<file path="src/rtl/block_cmp_seq.sv">
// -----------------------------------------------------------------------------
// block_cmp_seq
//
// Sequencer for the Z80 block-compare instructions CPI, CPD, CPIR and CPDR.
// After a start pulse it fetches (HL) over a request/acknowledge read port.
// It then steers the shared ALU through three operations: the compare
// A - (HL), the HL increment or decrement, and the BC decrement. The
// repeating forms loop back to the read until a match is found, BC reaches
// zero, or an interrupt (break_req) is pending between iterations. Final HL,
// BC and F are held on the outputs for the core register file.
//
// The ALU belongs to this block only while busy=1. The core multiplexes the
// ALU inputs on busy. Every alu_* output is decoded from registered state
// only, so there is no combinational loop through the shared ALU.
//
// Memory read handshake: mem_rd is raised in S_READ and held until a cycle
// in which mem_ack=1 is sampled; mem_data is taken in that same cycle. An
// ack in the first S_READ cycle is legal. mem_addr is valid while mem_rd=1.
//
// Ports
//   clk, reset            clock, synchronous active-high reset
//   start, dir, rep       start pulse (sampled in S_IDLE), HL direction,
//                         repeating form
//   break_req             interrupt pending, stops a repeat between iterations
//   a_reg, hl_in, bc_in,
//   flags_in              operands latched at start
//   mem_rd, mem_addr,
//   mem_ack, mem_data     read port
//   alu_mode, alu_op_a,
//   alu_op_b, alu_flags   shared ALU controls and operands
//   alu_data, alu_fout    shared ALU results
//   hl_out, bc_out,
//   flags_out             working/final register values
//   busy, done            activity flag and one-cycle completion pulse
//   rep_pending, rd_err   completion status, valid with done
//   dbg_state_o           current FSM state, for debug and checkers
// -----------------------------------------------------------------------------
module block_cmp_seq #(
  parameter int                        RD_TIMEOUT     = 255,
  parameter int                        ALU_MODE_WIDTH = 3,
  parameter logic [ALU_MODE_WIDTH-1:0] ALU_MODE_CPB   = ALU_MODE_WIDTH'(4),
  parameter logic [ALU_MODE_WIDTH-1:0] ALU_MODE_INC   = ALU_MODE_WIDTH'(1),
  parameter logic [ALU_MODE_WIDTH-1:0] ALU_MODE_DEC   = ALU_MODE_WIDTH'(2)
) (
  input  logic                      clk,
  input  logic                      reset,
  input  logic                      start,
  input  logic                      dir,
  input  logic                      rep,
  input  logic                      break_req,
  input  logic [7:0]                a_reg,
  input  logic [15:0]               hl_in,
  input  logic [15:0]               bc_in,
  input  logic [5:0]                flags_in,
  output logic                      mem_rd,
  output logic [15:0]               mem_addr,
  input  logic                      mem_ack,
  input  logic [7:0]                mem_data,
  output logic [ALU_MODE_WIDTH-1:0] alu_mode,
  output logic [15:0]               alu_op_a,
  output logic [15:0]               alu_op_b,
  output logic [5:0]                alu_flags,
  input  logic [15:0]               alu_data,
  input  logic [5:0]                alu_fout,
  output logic [15:0]               hl_out,
  output logic [15:0]               bc_out,
  output logic [5:0]                flags_out,
  output logic                      busy,
  output logic                      done,
  output logic                      rep_pending,
  output logic                      rd_err,
  output logic [2:0]                dbg_state_o
);

  // Flag bit positions inside the 6-bit F image.
  localparam int FLAG_IDX_C  = 0;
  localparam int FLAG_IDX_N  = 1;
  localparam int FLAG_IDX_PV = 2;
  localparam int FLAG_IDX_H  = 3;
  localparam int FLAG_IDX_Z  = 4;
  localparam int FLAG_IDX_S  = 5;

  localparam logic [15:0] TMO_LIMIT = 16'(RD_TIMEOUT);
  localparam bit          TMO_EN    = (RD_TIMEOUT != 0);

  typedef enum logic [2:0] {
    S_IDLE = 3'd0,
    S_READ = 3'd1,
    S_CMP  = 3'd2,
    S_HL   = 3'd3,
    S_BC   = 3'd4,
    S_DONE = 3'd5
  } state_t;

  state_t      state_q, state_d;
  logic        dir_q, dir_d;
  logic        rep_q, rep_d;
  logic [7:0]  a_q, a_d;
  logic [7:0]  data_q, data_d;
  logic [5:0]  fin_q, fin_d;       // F as latched at start
  logic [15:0] hl_q, hl_d;
  logic [15:0] bc_q, bc_d;
  logic [5:0]  fout_q, fout_d;     // F presented on flags_out
  logic        s_q, s_d;           // compare results
  logic        z_q, z_d;
  logic        h_q, h_d;
  logic [15:0] tmo_q, tmo_d;       // cycles spent waiting in S_READ
  logic        rep_pend_q, rep_pend_d;
  logic        rd_err_q, rd_err_d;

  logic        bc_nz;
  logic        repeat_ok;

  // A repeat is wanted when no match was found and BC is still non-zero
  // after this iteration's decrement. The new BC is the ALU result in S_BC.
  assign bc_nz     = (alu_data != 16'h0000);
  assign repeat_ok = rep_q && !z_q && bc_nz;

  always_comb begin
    state_d    = state_q;
    dir_d      = dir_q;
    rep_d      = rep_q;
    a_d        = a_q;
    data_d     = data_q;
    fin_d      = fin_q;
    hl_d       = hl_q;
    bc_d       = bc_q;
    fout_d     = fout_q;
    s_d        = s_q;
    z_d        = z_q;
    h_d        = h_q;
    tmo_d      = tmo_q;
    rep_pend_d = rep_pend_q;
    rd_err_d   = rd_err_q;

    mem_rd     = 1'b0;
    mem_addr   = 16'h0000;
    alu_mode   = ALU_MODE_CPB;
    alu_op_a   = 16'h0000;
    alu_op_b   = 16'h0000;
    alu_flags  = 6'h00;
    busy       = 1'b1;
    done       = 1'b0;

    case (state_q)
      S_IDLE: begin
        busy = 1'b0;
        if (start) begin
          dir_d      = dir;
          rep_d      = rep;
          a_d        = a_reg;
          hl_d       = hl_in;
          bc_d       = bc_in;
          fin_d      = flags_in;
          fout_d     = flags_in;
          tmo_d      = 16'h0000;
          rep_pend_d = 1'b0;
          rd_err_d   = 1'b0;
          state_d    = S_READ;
        end
      end

      S_READ: begin
        mem_rd    = 1'b1;
        mem_addr  = hl_q;
        alu_flags = fin_q;
        // An ack wins over a timeout expiring in the same cycle.
        if (mem_ack) begin
          data_d  = mem_data;
          state_d = S_CMP;
        end else if (TMO_EN && ((tmo_q + 16'd1) == TMO_LIMIT)) begin
          rd_err_d = 1'b1;
          fout_d   = fin_q;
          state_d  = S_DONE;
        end else begin
          tmo_d = tmo_q + 16'd1;
        end
      end

      S_CMP: begin
        alu_mode  = ALU_MODE_CPB;
        alu_op_a  = {8'h00, a_q};
        alu_op_b  = {8'h00, data_q};
        alu_flags = fin_q;
        s_d       = alu_fout[FLAG_IDX_S];
        z_d       = alu_fout[FLAG_IDX_Z];
        h_d       = alu_fout[FLAG_IDX_H];
        state_d   = S_HL;
      end

      S_HL: begin
        alu_mode  = dir_q ? ALU_MODE_DEC : ALU_MODE_INC;
        alu_op_a  = hl_q;
        alu_flags = fin_q;
        hl_d      = alu_data;
        state_d   = S_BC;
      end

      S_BC: begin
        alu_mode  = ALU_MODE_DEC;
        alu_op_a  = bc_q;
        alu_flags = fin_q;
        bc_d      = alu_data;
        fout_d[FLAG_IDX_S]  = s_q;
        fout_d[FLAG_IDX_Z]  = z_q;
        fout_d[FLAG_IDX_H]  = h_q;
        fout_d[FLAG_IDX_PV] = bc_nz;
        fout_d[FLAG_IDX_N]  = 1'b1;
        fout_d[FLAG_IDX_C]  = fin_q[FLAG_IDX_C];
        if (repeat_ok && !break_req) begin
          tmo_d   = 16'h0000;
          state_d = S_READ;
        end else begin
          // Tell the core the repeat was cut short so it can rewind PC.
          rep_pend_d = repeat_ok;
          state_d    = S_DONE;
        end
      end

      S_DONE: begin
        done    = 1'b1;
        state_d = S_IDLE;
      end

      default: begin
        state_d = S_IDLE;
      end
    endcase
  end

  always_ff @(posedge clk) begin
    if (reset) begin
      state_q    <= S_IDLE;
      dir_q      <= 1'b0;
      rep_q      <= 1'b0;
      a_q        <= 8'h00;
      data_q     <= 8'h00;
      fin_q      <= 6'h00;
      hl_q       <= 16'h0000;
      bc_q       <= 16'h0000;
      fout_q     <= 6'h00;
      s_q        <= 1'b0;
      z_q        <= 1'b0;
      h_q        <= 1'b0;
      tmo_q      <= 16'h0000;
      rep_pend_q <= 1'b0;
      rd_err_q   <= 1'b0;
    end else begin
      state_q    <= state_d;
      dir_q      <= dir_d;
      rep_q      <= rep_d;
      a_q        <= a_d;
      data_q     <= data_d;
      fin_q      <= fin_d;
      hl_q       <= hl_d;
      bc_q       <= bc_d;
      fout_q     <= fout_d;
      s_q        <= s_d;
      z_q        <= z_d;
      h_q        <= h_d;
      tmo_q      <= tmo_d;
      rep_pend_q <= rep_pend_d;
      rd_err_q   <= rd_err_d;
    end
  end

  assign hl_out      = hl_q;
  assign bc_out      = bc_q;
  assign flags_out   = fout_q;
  assign rep_pending = rep_pend_q;
  assign rd_err      = rd_err_q;
  assign dbg_state_o = state_q;

endmodule

</file>
<file path="config.mk">
export PLATFORM = asap7
export DESIGN_NAME = block_cmp_seq
export DESIGN_NICKNAME = d
export VERILOG_FILES = /design/src/rtl/block_cmp_seq.sv
export SDC_FILE = /design/constraint.sdc
export NUM_CORES = 1
export LEC_CHECK = 0
export BUFFER_PORTS_ARGS = -buffer_cell BUFx2_ASAP7_75t_R
export CORE_MARGIN = 0.5
export CORE_UTILIZATION = 57
export CORNER = TC
export DETAILED_ROUTE_END_ITERATION = 10
export PLACE_DENSITY = 0.95
export SYNTH_ARGS = -nofsm -noshare
export SYNTH_HDL_FRONTEND = slang
export SYNTH_SLANG_ARGS = --single-unit
export TNS_END_PERCENT = 20
</file>
<file path="constraint.sdc">
# times in ps, capacitances in fF
create_clock -name clk -period 640 [get_ports clk]
set_input_delay 96 -clock clk [delete_from_list [all_inputs] [get_ports clk]]
set_output_delay 96 -clock clk [all_outputs]
set_load 5 [all_outputs]
</file>
==> results.toml, run 1 <==
[routing]
drt_iter0_markers = 236
vias = 6272
routed_wl_um = 1710
vias_per_cell = 7.484
drtPass1Iterations = 4
wire_per_inst_um = 2.041
drc = 0
postRouteAntennaNets = 0

[floorplanning]
core_um2 = 124.3
ios = 186
std_cell_rows = 41
die_h_um = 12.29
initial_core_util_pct = 58.40
dieArea_um2 = 150.9
die_w_um = 12.29

[worst_hold_path]
min_path_type = "register to register"

[synth]
netlist_area_um2 = 72.61
synth_seq_area_share_pct = 34.54
synth.avg_cell_area_um2 = 0.1196
ys_async_sr_fraction_pct = 0
syn_inst = 607
synth_cell_types = 33
ys_ff_latch = 86
ys_warn_count = 1
ys.flop_type = "DFFHQNx1"

[sta]
fmax_ghz = 1.911
setup_viol = 0
tns_ps = 0
post-route-period-util_pct = 81.78
hold_ws_ps = 57.19
tightestPinTransition_ps = 230.5
skew_ps = 4.029
drv_slew = 0
rsz0062_at_grt = "no"
slew_headroom_pct = 27.98
hold_viol_final = 0
post-route-min-period_ps = 523.4

[setup_path]
path_max_fanout = 33
cpMaxStageDelayCell = "AND3x1"
max_stage_delay_ps = 121
path_class = "register to primary output"
startpoint_type = "register"
worstPathCellList = "INVx1, AND3x1, AO22x1, BUFx2"
worstSetupEndpointType = "primary output"
worstPathArrival_ps = 427
cp_data_required_time_ps = 544

[power_and_ir_drop]
max-vdd-ir-drop_mv = 3.447
power.density_mw_per_mm2 = 5762
p_leak_nw = 76.24

[finish]
layout.nets = 834
fin_area_um2 = 86.17
drive_gt1_share_pct = 47.22
diodes = 0
syn_to_final_growth_pct = 18.68
nFillCells = 655

[clock_network]
worstSkewPairLatency_ps = 64
cts_root_buf = "BUFx4"
cts_tree = "done"
cts-resized-gates = 0
clk_pin_slew_ps = 28
cts_inserted_buffers = 9
postCtsSetupBuffers = 0
cts.sinks = 86
clockBufferDepth = 2
postCtsHoldBufs = 0
htree_levels = 3

[placement]
routabilityCongestion = 0.5623
portBuffers = 174
post_dp_cell_area_um2 = 84.48
dp_hpwl_um = 1230

[global_route]
overflow = 0
grt_max_degree = 73
grt_pass1_wl_um = 2725
grt.total_usage_pct = 13.81
grt_pass1_vias = 6098

[flow_run]
cap_violations = 0

[run_status]
status = "finished, final reports clean"
logic make-up after synthesis:
kind of cell | synth area share (%)
and+or+nand+nor | 25.22
AOI/OAI and AO/OA | 30.36
buffers and inverters | 9.378
DFF | 34.54
xor gates and xnor gates | 0.4418
other | 0.06024
power by group:
group / leakage [nW] / switching, mW / internal (mW) / total, mW
logic: 54.9 / 0.111 / 0.0848 / 0.196
registers: 19.3 / 0.0153 / 0.187 / 0.203
clock network: 2.04 / 0.0570 / 0.0406 / 0.0976
total: 76.2 / 0.184 / 0.313 / 0.496
sequential cells by signal (all words and copies together) (netlist names), 3 cells and up:
name,flops
hl_out,16
flags_out,6
tmo_q,16
bc_out,16
dbg_state_o,3
data_q,8
a_q,8
fin_q,6
layout by cell type, fill, tap and decap left out, types with 7 or more instances in the layout:
cell type and instances:
OAI22x1 12, OA21x2 20, OR2x2 7, OR4x1 10, DFFHQNx1 86, OR3x1 15, AND2x2 57, OA211x2 69
TIELOx1 8, BUFx2 174, AND4x1 7, AND3x1 8, AO22x1 16, NOR2x1 31, NAND2x1 58, INVx1 64
BUFx4 9, AO21x1 61
cell usage after synthesis (all sizes together), types with 4 or more instances:
master,n,share of area [%]
NAND2,58,7.0
NOR2,31,3.7
AOI21,6,0.96
INV,65,3.9
AO21,62,7.5
AND4,8,1.1
AO22,16,2.9
BUF,53,5.5
OA21,20,2.8
OAI21,4,0.64
OR2,7,0.84
DFFHQN,86,35
AND3,8,0.96
OA211,69,11
OR3,15,1.8
OR4,10,1.4
AND2,57,6.9
OR5,4,0.64
OAI22,12,2.4
cell type report:
cell class,instances,area [um2],area share [%]
multi-input cells,402,40.68,47.21
flip-flops and latches,86,25.08,29.10
repair buffers,179,13.12,15.23
inverters,65,2.858,3.316
well taps,82,2.391,2.775
clock buffers,12,1.356,1.574
tie cells,8,0.3499,0.4061
clock inverters,4,0.3353,0.3892
per-stage QoR:
| step | util, % | std cells | worst slack [ps] | total power [mW] |
|---|---|---|---|---|
| after global placement | 67.94 | 822 | 204.5 | 0.4008 |
| final | 69.30 | 838 | 116.6 | 0.4965 |
| after global routing | 69.30 | 838 | 107.0 | 0.5088 |
| after floorplan | - | 614 | 197.6 | 0.3652 |
| after CTS | 69.30 | 838 | 127.0 | 0.4948 |
| after detailed placement | 67.94 | 822 | 200.9 | 0.4039 |
worst max-delay path, delay by kind of cell, from the launching register on:
family          cells  cell delay [ps]
buf+inv             2               77
flops               1               96
compound gates      1               56
simple gates        1              121
worst paths after layout:
kind              depth (start not counted)  slack (ps)      startpoint           to
setup / recovery                          4         117  dbg_state_o[0]  alu_op_a[9]
hold / removal                            1          57       tmo_q[15]    tmo_q[15]
setup reg to reg                          8         201  dbg_state_o[2]     tmo_q[7]
hold reg to reg                           1          57       tmo_q[15]    tmo_q[15]
routing by layer:
metal / up-vias / track usage [%] / wire length [um]
M2: 3179 / 28.60 / 544
M6: 0 / 0 / 0
M5: 2 / 5.440 / 101
M1: 2368 / - / -
M3: 589 / 29.51 / 853
M4: 134 / 3.835 / 210
M7: - / 0 / 0
Note: power is estimated with default switching activity, not from simulation.
==> run 2, diff against run 1 <==
--- a/config.mk
+++ b/config.mk
@@ -5,12 +5,13 @@
 export SDC_FILE = /design/constraint.sdc
 export NUM_CORES = 1
 export LEC_CHECK = 0
+export ABC_AREA = 1
 export BUFFER_PORTS_ARGS = -buffer_cell BUFx2_ASAP7_75t_R
 export CORE_MARGIN = 0.5
-export CORE_UTILIZATION = 57
+export CORE_UTILIZATION = 53
 export CORNER = TC
 export DETAILED_ROUTE_END_ITERATION = 10
-export PLACE_DENSITY = 0.95
+export PLACE_DENSITY = 0.91
 export SYNTH_ARGS = -nofsm -noshare
 export SYNTH_HDL_FRONTEND = slang
 export SYNTH_SLANG_ARGS = --single-unit
==> constraint.sdc (replaced) <==
# times in ps, capacitances in fF
create_clock -name clk -period 520 [get_ports clk]
set_input_delay 78 -clock clk [delete_from_list [all_inputs] [get_ports clk]]
set_output_delay 78 -clock clk [all_outputs]
set_load 5 [all_outputs]
==> results.toml, run 2 <==
[floorplanning]
initial_core_util_pct = 54.18
die_h_um = 13.07
core_um2 = 142.4
dieArea_um2 = 170.7
die_w_um = 13.07
std_cell_rows = 44
ios = 186

[synth]
syn_inst = 676
synth_area_leader_cell = "DFFHQNx1"
netlist_area_um2 = 77.16
ys_async_sr_fraction_pct = 0
synthTopCellsByArea = "DFFHQNx1 33%, OA21x2 10%, AND3x1 6.6%, INVx1 5.9%, NAND2x1 5.7%"
ys_ff_latch = 86
ys.flop_type = "DFFHQNx1"
synth.avg_cell_area_um2 = 0.1141
yosysTopAreaCellShare_pct = 32.50
synth_cell_types = 30
yosysMostFrequentCell = "INVx1"
synth_seq_area_share_pct = 32.50
ys_warn_count = 1
yosys-top-cells-count = "104 x INVx1, 86 x DFFHQNx1, 76 x OA21x2"

[routing]
vias_per_cell = 6.864
drt_iter0_markers = 147
drtPass1Iterations = 4
drc = 0
wire_per_inst_um = 1.858
vias = 6301
postRouteAntennaNets = 0
routed_wl_um = 1706

[sta]
skew_ps = 4.623
tightestPinTransition_ps = 182.0
slew_headroom_pct = 43.13
tns_ps = 0
setup_viol = 0
rsz0062_at_grt = "no"
post-route-period-util_pct = 95.28
drv_slew = 0
hold_viol_final = 0
hold_ws_ps = 32.34
post-route-min-period_ps = 495.4
fmax_ghz = 2.018

[setup_path]
startpoint_type = "register"
worstPathArrival_ps = 417
path_class = "register to primary output"
cp_data_required_time_ps = 442
path_max_fanout = 26
worstSetupEndpointType = "primary output"

[power_and_ir_drop]
p_leak_nw = 82.66
power.density_mw_per_mm2 = 8123
power_uw = 742.0
max-vdd-ir-drop_mv = 2.039

[flow_run]
cap_violations = 0

[clock_network]
postCtsSetupBuffers = 0
worstSkewPairLatency_ps = 66
cts_root_buf = "BUFx4"
cts-resized-gates = 0
cts.sinks = 86
cts_tree = "done"
htree_levels = 3
clk_pin_slew_ps = 26
clockBufferDepth = 2
postCtsHoldBufs = 0
cts_inserted_buffers = 9

[finish]
utilization_pct = 64.14
layout.nets = 908
syn_to_final_growth_pct = 18.39
diodes = 0
layout_commonest_cell = "BUFx2"
layout_common_cells = "176 x BUFx2, 103 x INVx1, 86 x DFFHQNx1"
fin_area_um2 = 91.34
drive_gt1_share_pct = 41.33

[global_route]
overflow = 0
grt.total_usage_pct = 12.45
grt_pass1_wl_um = 2677
grt_pass1_vias = 5945
grt_max_degree = 54

[worst_hold_path]
min_path_type = "input port to register"

[placement]
post_dp_cell_area_um2 = 89.61
routabilityCongestion = 0.5828
portBuffers = 174
dp_hpwl_um = 1329

[run_status]
status = "finished, final reports clean"
run 2: stage by stage:
step           setup WS [ps]  cells
2_1_floorplan          168.9    683
3_3_place_gp           72.52    902
3_5_place_dp           66.68    902
4_1_cts                36.29    918
5_1_grt                13.14    918
6_report               24.56    918
run 2: cells by family after synthesis:
kind of cell,Yosys count,share of synthesized area (%)
flip-flops,86,32.50
AND/OR/NAND/NOR,215,26.30
XOR/XNOR,4,0.8503
AO/OA/AOI/OAI,210,28.87
other,1,0.05669
buffers and inverters,160,11.41
run 2: cell type report:
| cell class | count | area, um2 |
|---|---|---|
| tie cells | 8 | 0.3499 |
| well taps | 88 | 2.566 |
| clock inverters | 2 | 0.1458 |
| repair buffers | 185 | 13.71 |
| clock buffers | 14 | 1.589 |
| flip-flops and latches | 86 | 25.08 |
| fillers | 740 | 51.07 |
| inverters | 106 | 4.680 |
| multi-input cells | 429 | 43.23 |
run 2: final timing paths:
kind / from / endpoint / slack (ps) / depth (start not counted)
setup / recovery: dbg_state_o[2] / alu_op_a[4] / 25 / 5
hold / removal: mem_data[1] / data_q[1] / 32 / 2
setup reg to reg: dbg_state_o[1] / tmo_q[6] / 54 / 10
hold reg to reg: rd_err / rd_err / 59 / 1
run 2: report_power, final:
| group | internal [mW] | switching [mW] |
|---|---|---|
| combinational | 0.131 | 0.216 |
| sequential | 0.254 | 0.0179 |
| clock | 0.0560 | 0.0666 |
| total | 0.441 | 0.300 |
run 2: routing by layer:
metal / GRT usage [%] / wire (um) / vias up
M1: - / - / 2529
M2: 26.92 / 600 / 3209
M3: 24.64 / 814 / 458
M4: 5.638 / 222 / 105
M5: 3.480 / 69 / 0
M6: 0 / 0 / 0
M7: 0 / 0 / -
run 2: critical path, stage by stage, from the launching register on:
cell and delay [ps]:
DFFHQNx1 78, INVx1 57, NOR2x1 91, AO32x1 61, AO21x1 24, BUFx2 28
==> run 3, diff against run 2 <==
--- a/config.mk
+++ b/config.mk
@@ -7,7 +7,7 @@
 export LEC_CHECK = 0
 export ABC_AREA = 1
 export BUFFER_PORTS_ARGS = -buffer_cell BUFx2_ASAP7_75t_R
-export CORE_MARGIN = 0.5
+export CORE_MARGIN = 3
 export CORE_UTILIZATION = 53
 export CORNER = TC
 export DETAILED_ROUTE_END_ITERATION = 10
==> results.toml, run 3 (same netlist as run 2, synthesis figures left out) <==
[sta]
tns_ps = 0
hold_viol_final = 0
tightestPinTransition_ps = 147.9
hold_ws_ps = 33.09
rsz0062_at_grt = "no"
setup_viol = 0
slew_headroom_pct = 53.78
fmax_ghz = 2.123
post-route-min-period_ps = 471.0
setup_slack_ps = 48.98
drv_slew = 0
post-route-period-util_pct = 90.58
skew_ps = 3.689

[setup_path]
r2r_setup_slack_ps = 52
cp_data_required_time_ps = 442
path_max_fanout = 13
path_class = "register to primary output"
cp_common_cell = "NOR2x1"
worstPathCellList = "INVx1, AND3x1, NOR2x1, OA21x2, NOR2x1, BUFx2"
cpMaxStageDelayCell = "DFFHQNx1"
critPathTopFamily = "simple AND/OR/NAND/NOR gates"
worstSetupEndpointType = "primary output"
max_stage_delay_ps = 85
worstPathBufferInverterCount = 2
startpoint_type = "register"
worstPathArrival_ps = 393

[finish]
drive_gt1_share_pct = 41.33
finalNonFillerCells = 916
multi_input_area_um2 = 43.23
diodes = 0
nFillCells = 766
layout.nets = 909
layout_commonest_cell = "BUFx2"
regArea_um2 = 25.08
layout_common_cells = "175 x BUFx2, 103 x INVx1, 86 x DFFHQNx1"
syn_to_final_growth_pct = 18.16

[routing]
wire_per_inst_um = 2.389
drc = 0
vias = 6423
postRouteAntennaNets = 0
drt_iter0_markers = 160
routed_wl_um = 2188
vias_per_cell = 7.012
drtPass1Iterations = 4

[placement]
routabilityCongestion = 0.5436
post-place-ws_ps = 59.19
dp_cells = 901
dp_hpwl_um = 1787
portBuffers = 174

[clock_network]
cts_tree = "done"
clockBufferDepth = 2
cts_root_buf = "BUFx4"
clk_pin_slew_ps = 26
postCtsHoldBufs = 0
cts_inserted_buffers = 9
cts-resized-gates = 0
postCtsSetupBuffers = 0
worstSkewPairLatency_ps = 65
htree_levels = 3
cts.sinks = 86

[run_status]
status = "finished, final reports clean"

[global_route]
grt_pass1_wl_um = 3206
grt.total_usage_pct = 7.846
overflow = 0
grt_max_degree = 43
grt_pass1_vias = 5878

[power_and_ir_drop]
power_uw = 736.0
p_leak_nw = 82.53
max-vdd-ir-drop_mv = 3.467
power.density_mw_per_mm2 = 8073

[floorplanning]
die_w_um = 18.07
initial_core_util_pct = 55.44
die_h_um = 18.07
core_um2 = 139.2
dieArea_um2 = 326.3
std_cell_rows = 43
ios = 186

[worst_hold_path]
min_path_type = "input port to register"

[flow_run]
cap_violations = 0
[run 3: layout make-up]
class | count | share of cell area (%)
flip-flops and latches | 86 | 27.51
inverters | 106 | 5.134
multi-input cells | 429 | 47.42
clock buffers | 12 | 1.439
well taps | 86 | 2.751
repair buffers | 186 | 15.13
clock inverters | 3 | 0.2399
tie cells | 8 | 0.3838
[run 3: final timing paths]
path / from / end / cells past startpoint
worst max-delay path: dbg_state_o[0] / alu_flags[4] / 6
worst min-delay path: a_reg[2] / a_q[2] / 2
worst max register to register: dbg_state_o[0] / hl_out[12] / 6
worst min register to register: rd_err / rd_err / 1
[run 3: report_power, final]
part / switching (mW) / leakage [nW] / internal, mW
clock: 0.0662 / 1.82 / 0.0470
combinational: 0.218 / 61.4 / 0.132
sequential: 0.0190 / 19.3 / 0.254
[run 3: worst reg2reg max path, delay by kind of cell (launching register included)]
| family | cells | stage delay, ps |
|---|---|---|
| flops | 1 | 85 |
| simple gates | 2 | 163 |
| buf+inv | 3 | 165 |
| compound gates | 1 | 43 |
[run 3: metal layers]
metal	up-vias	track usage (%)	wire [um]
M1	2531	-	-
M2	3294	13.68	625
M3	459	14.03	934
M4	139	7.464	437
M5	0	3.870	190
M6	0	0	0
M7	-	0	0
[run 3: stage by stage]
| stage | util (%) | instance area, um2 |
|---|---|---|
| after floorplan | - | 77.46 |
| after global placement | 64.40 | 89.64 |
| after detailed placement | 64.40 | 89.64 |
| after CTS | 65.50 | 91.17 |
| after global routing | 65.50 | 91.17 |
| final | 65.50 | 91.17 |
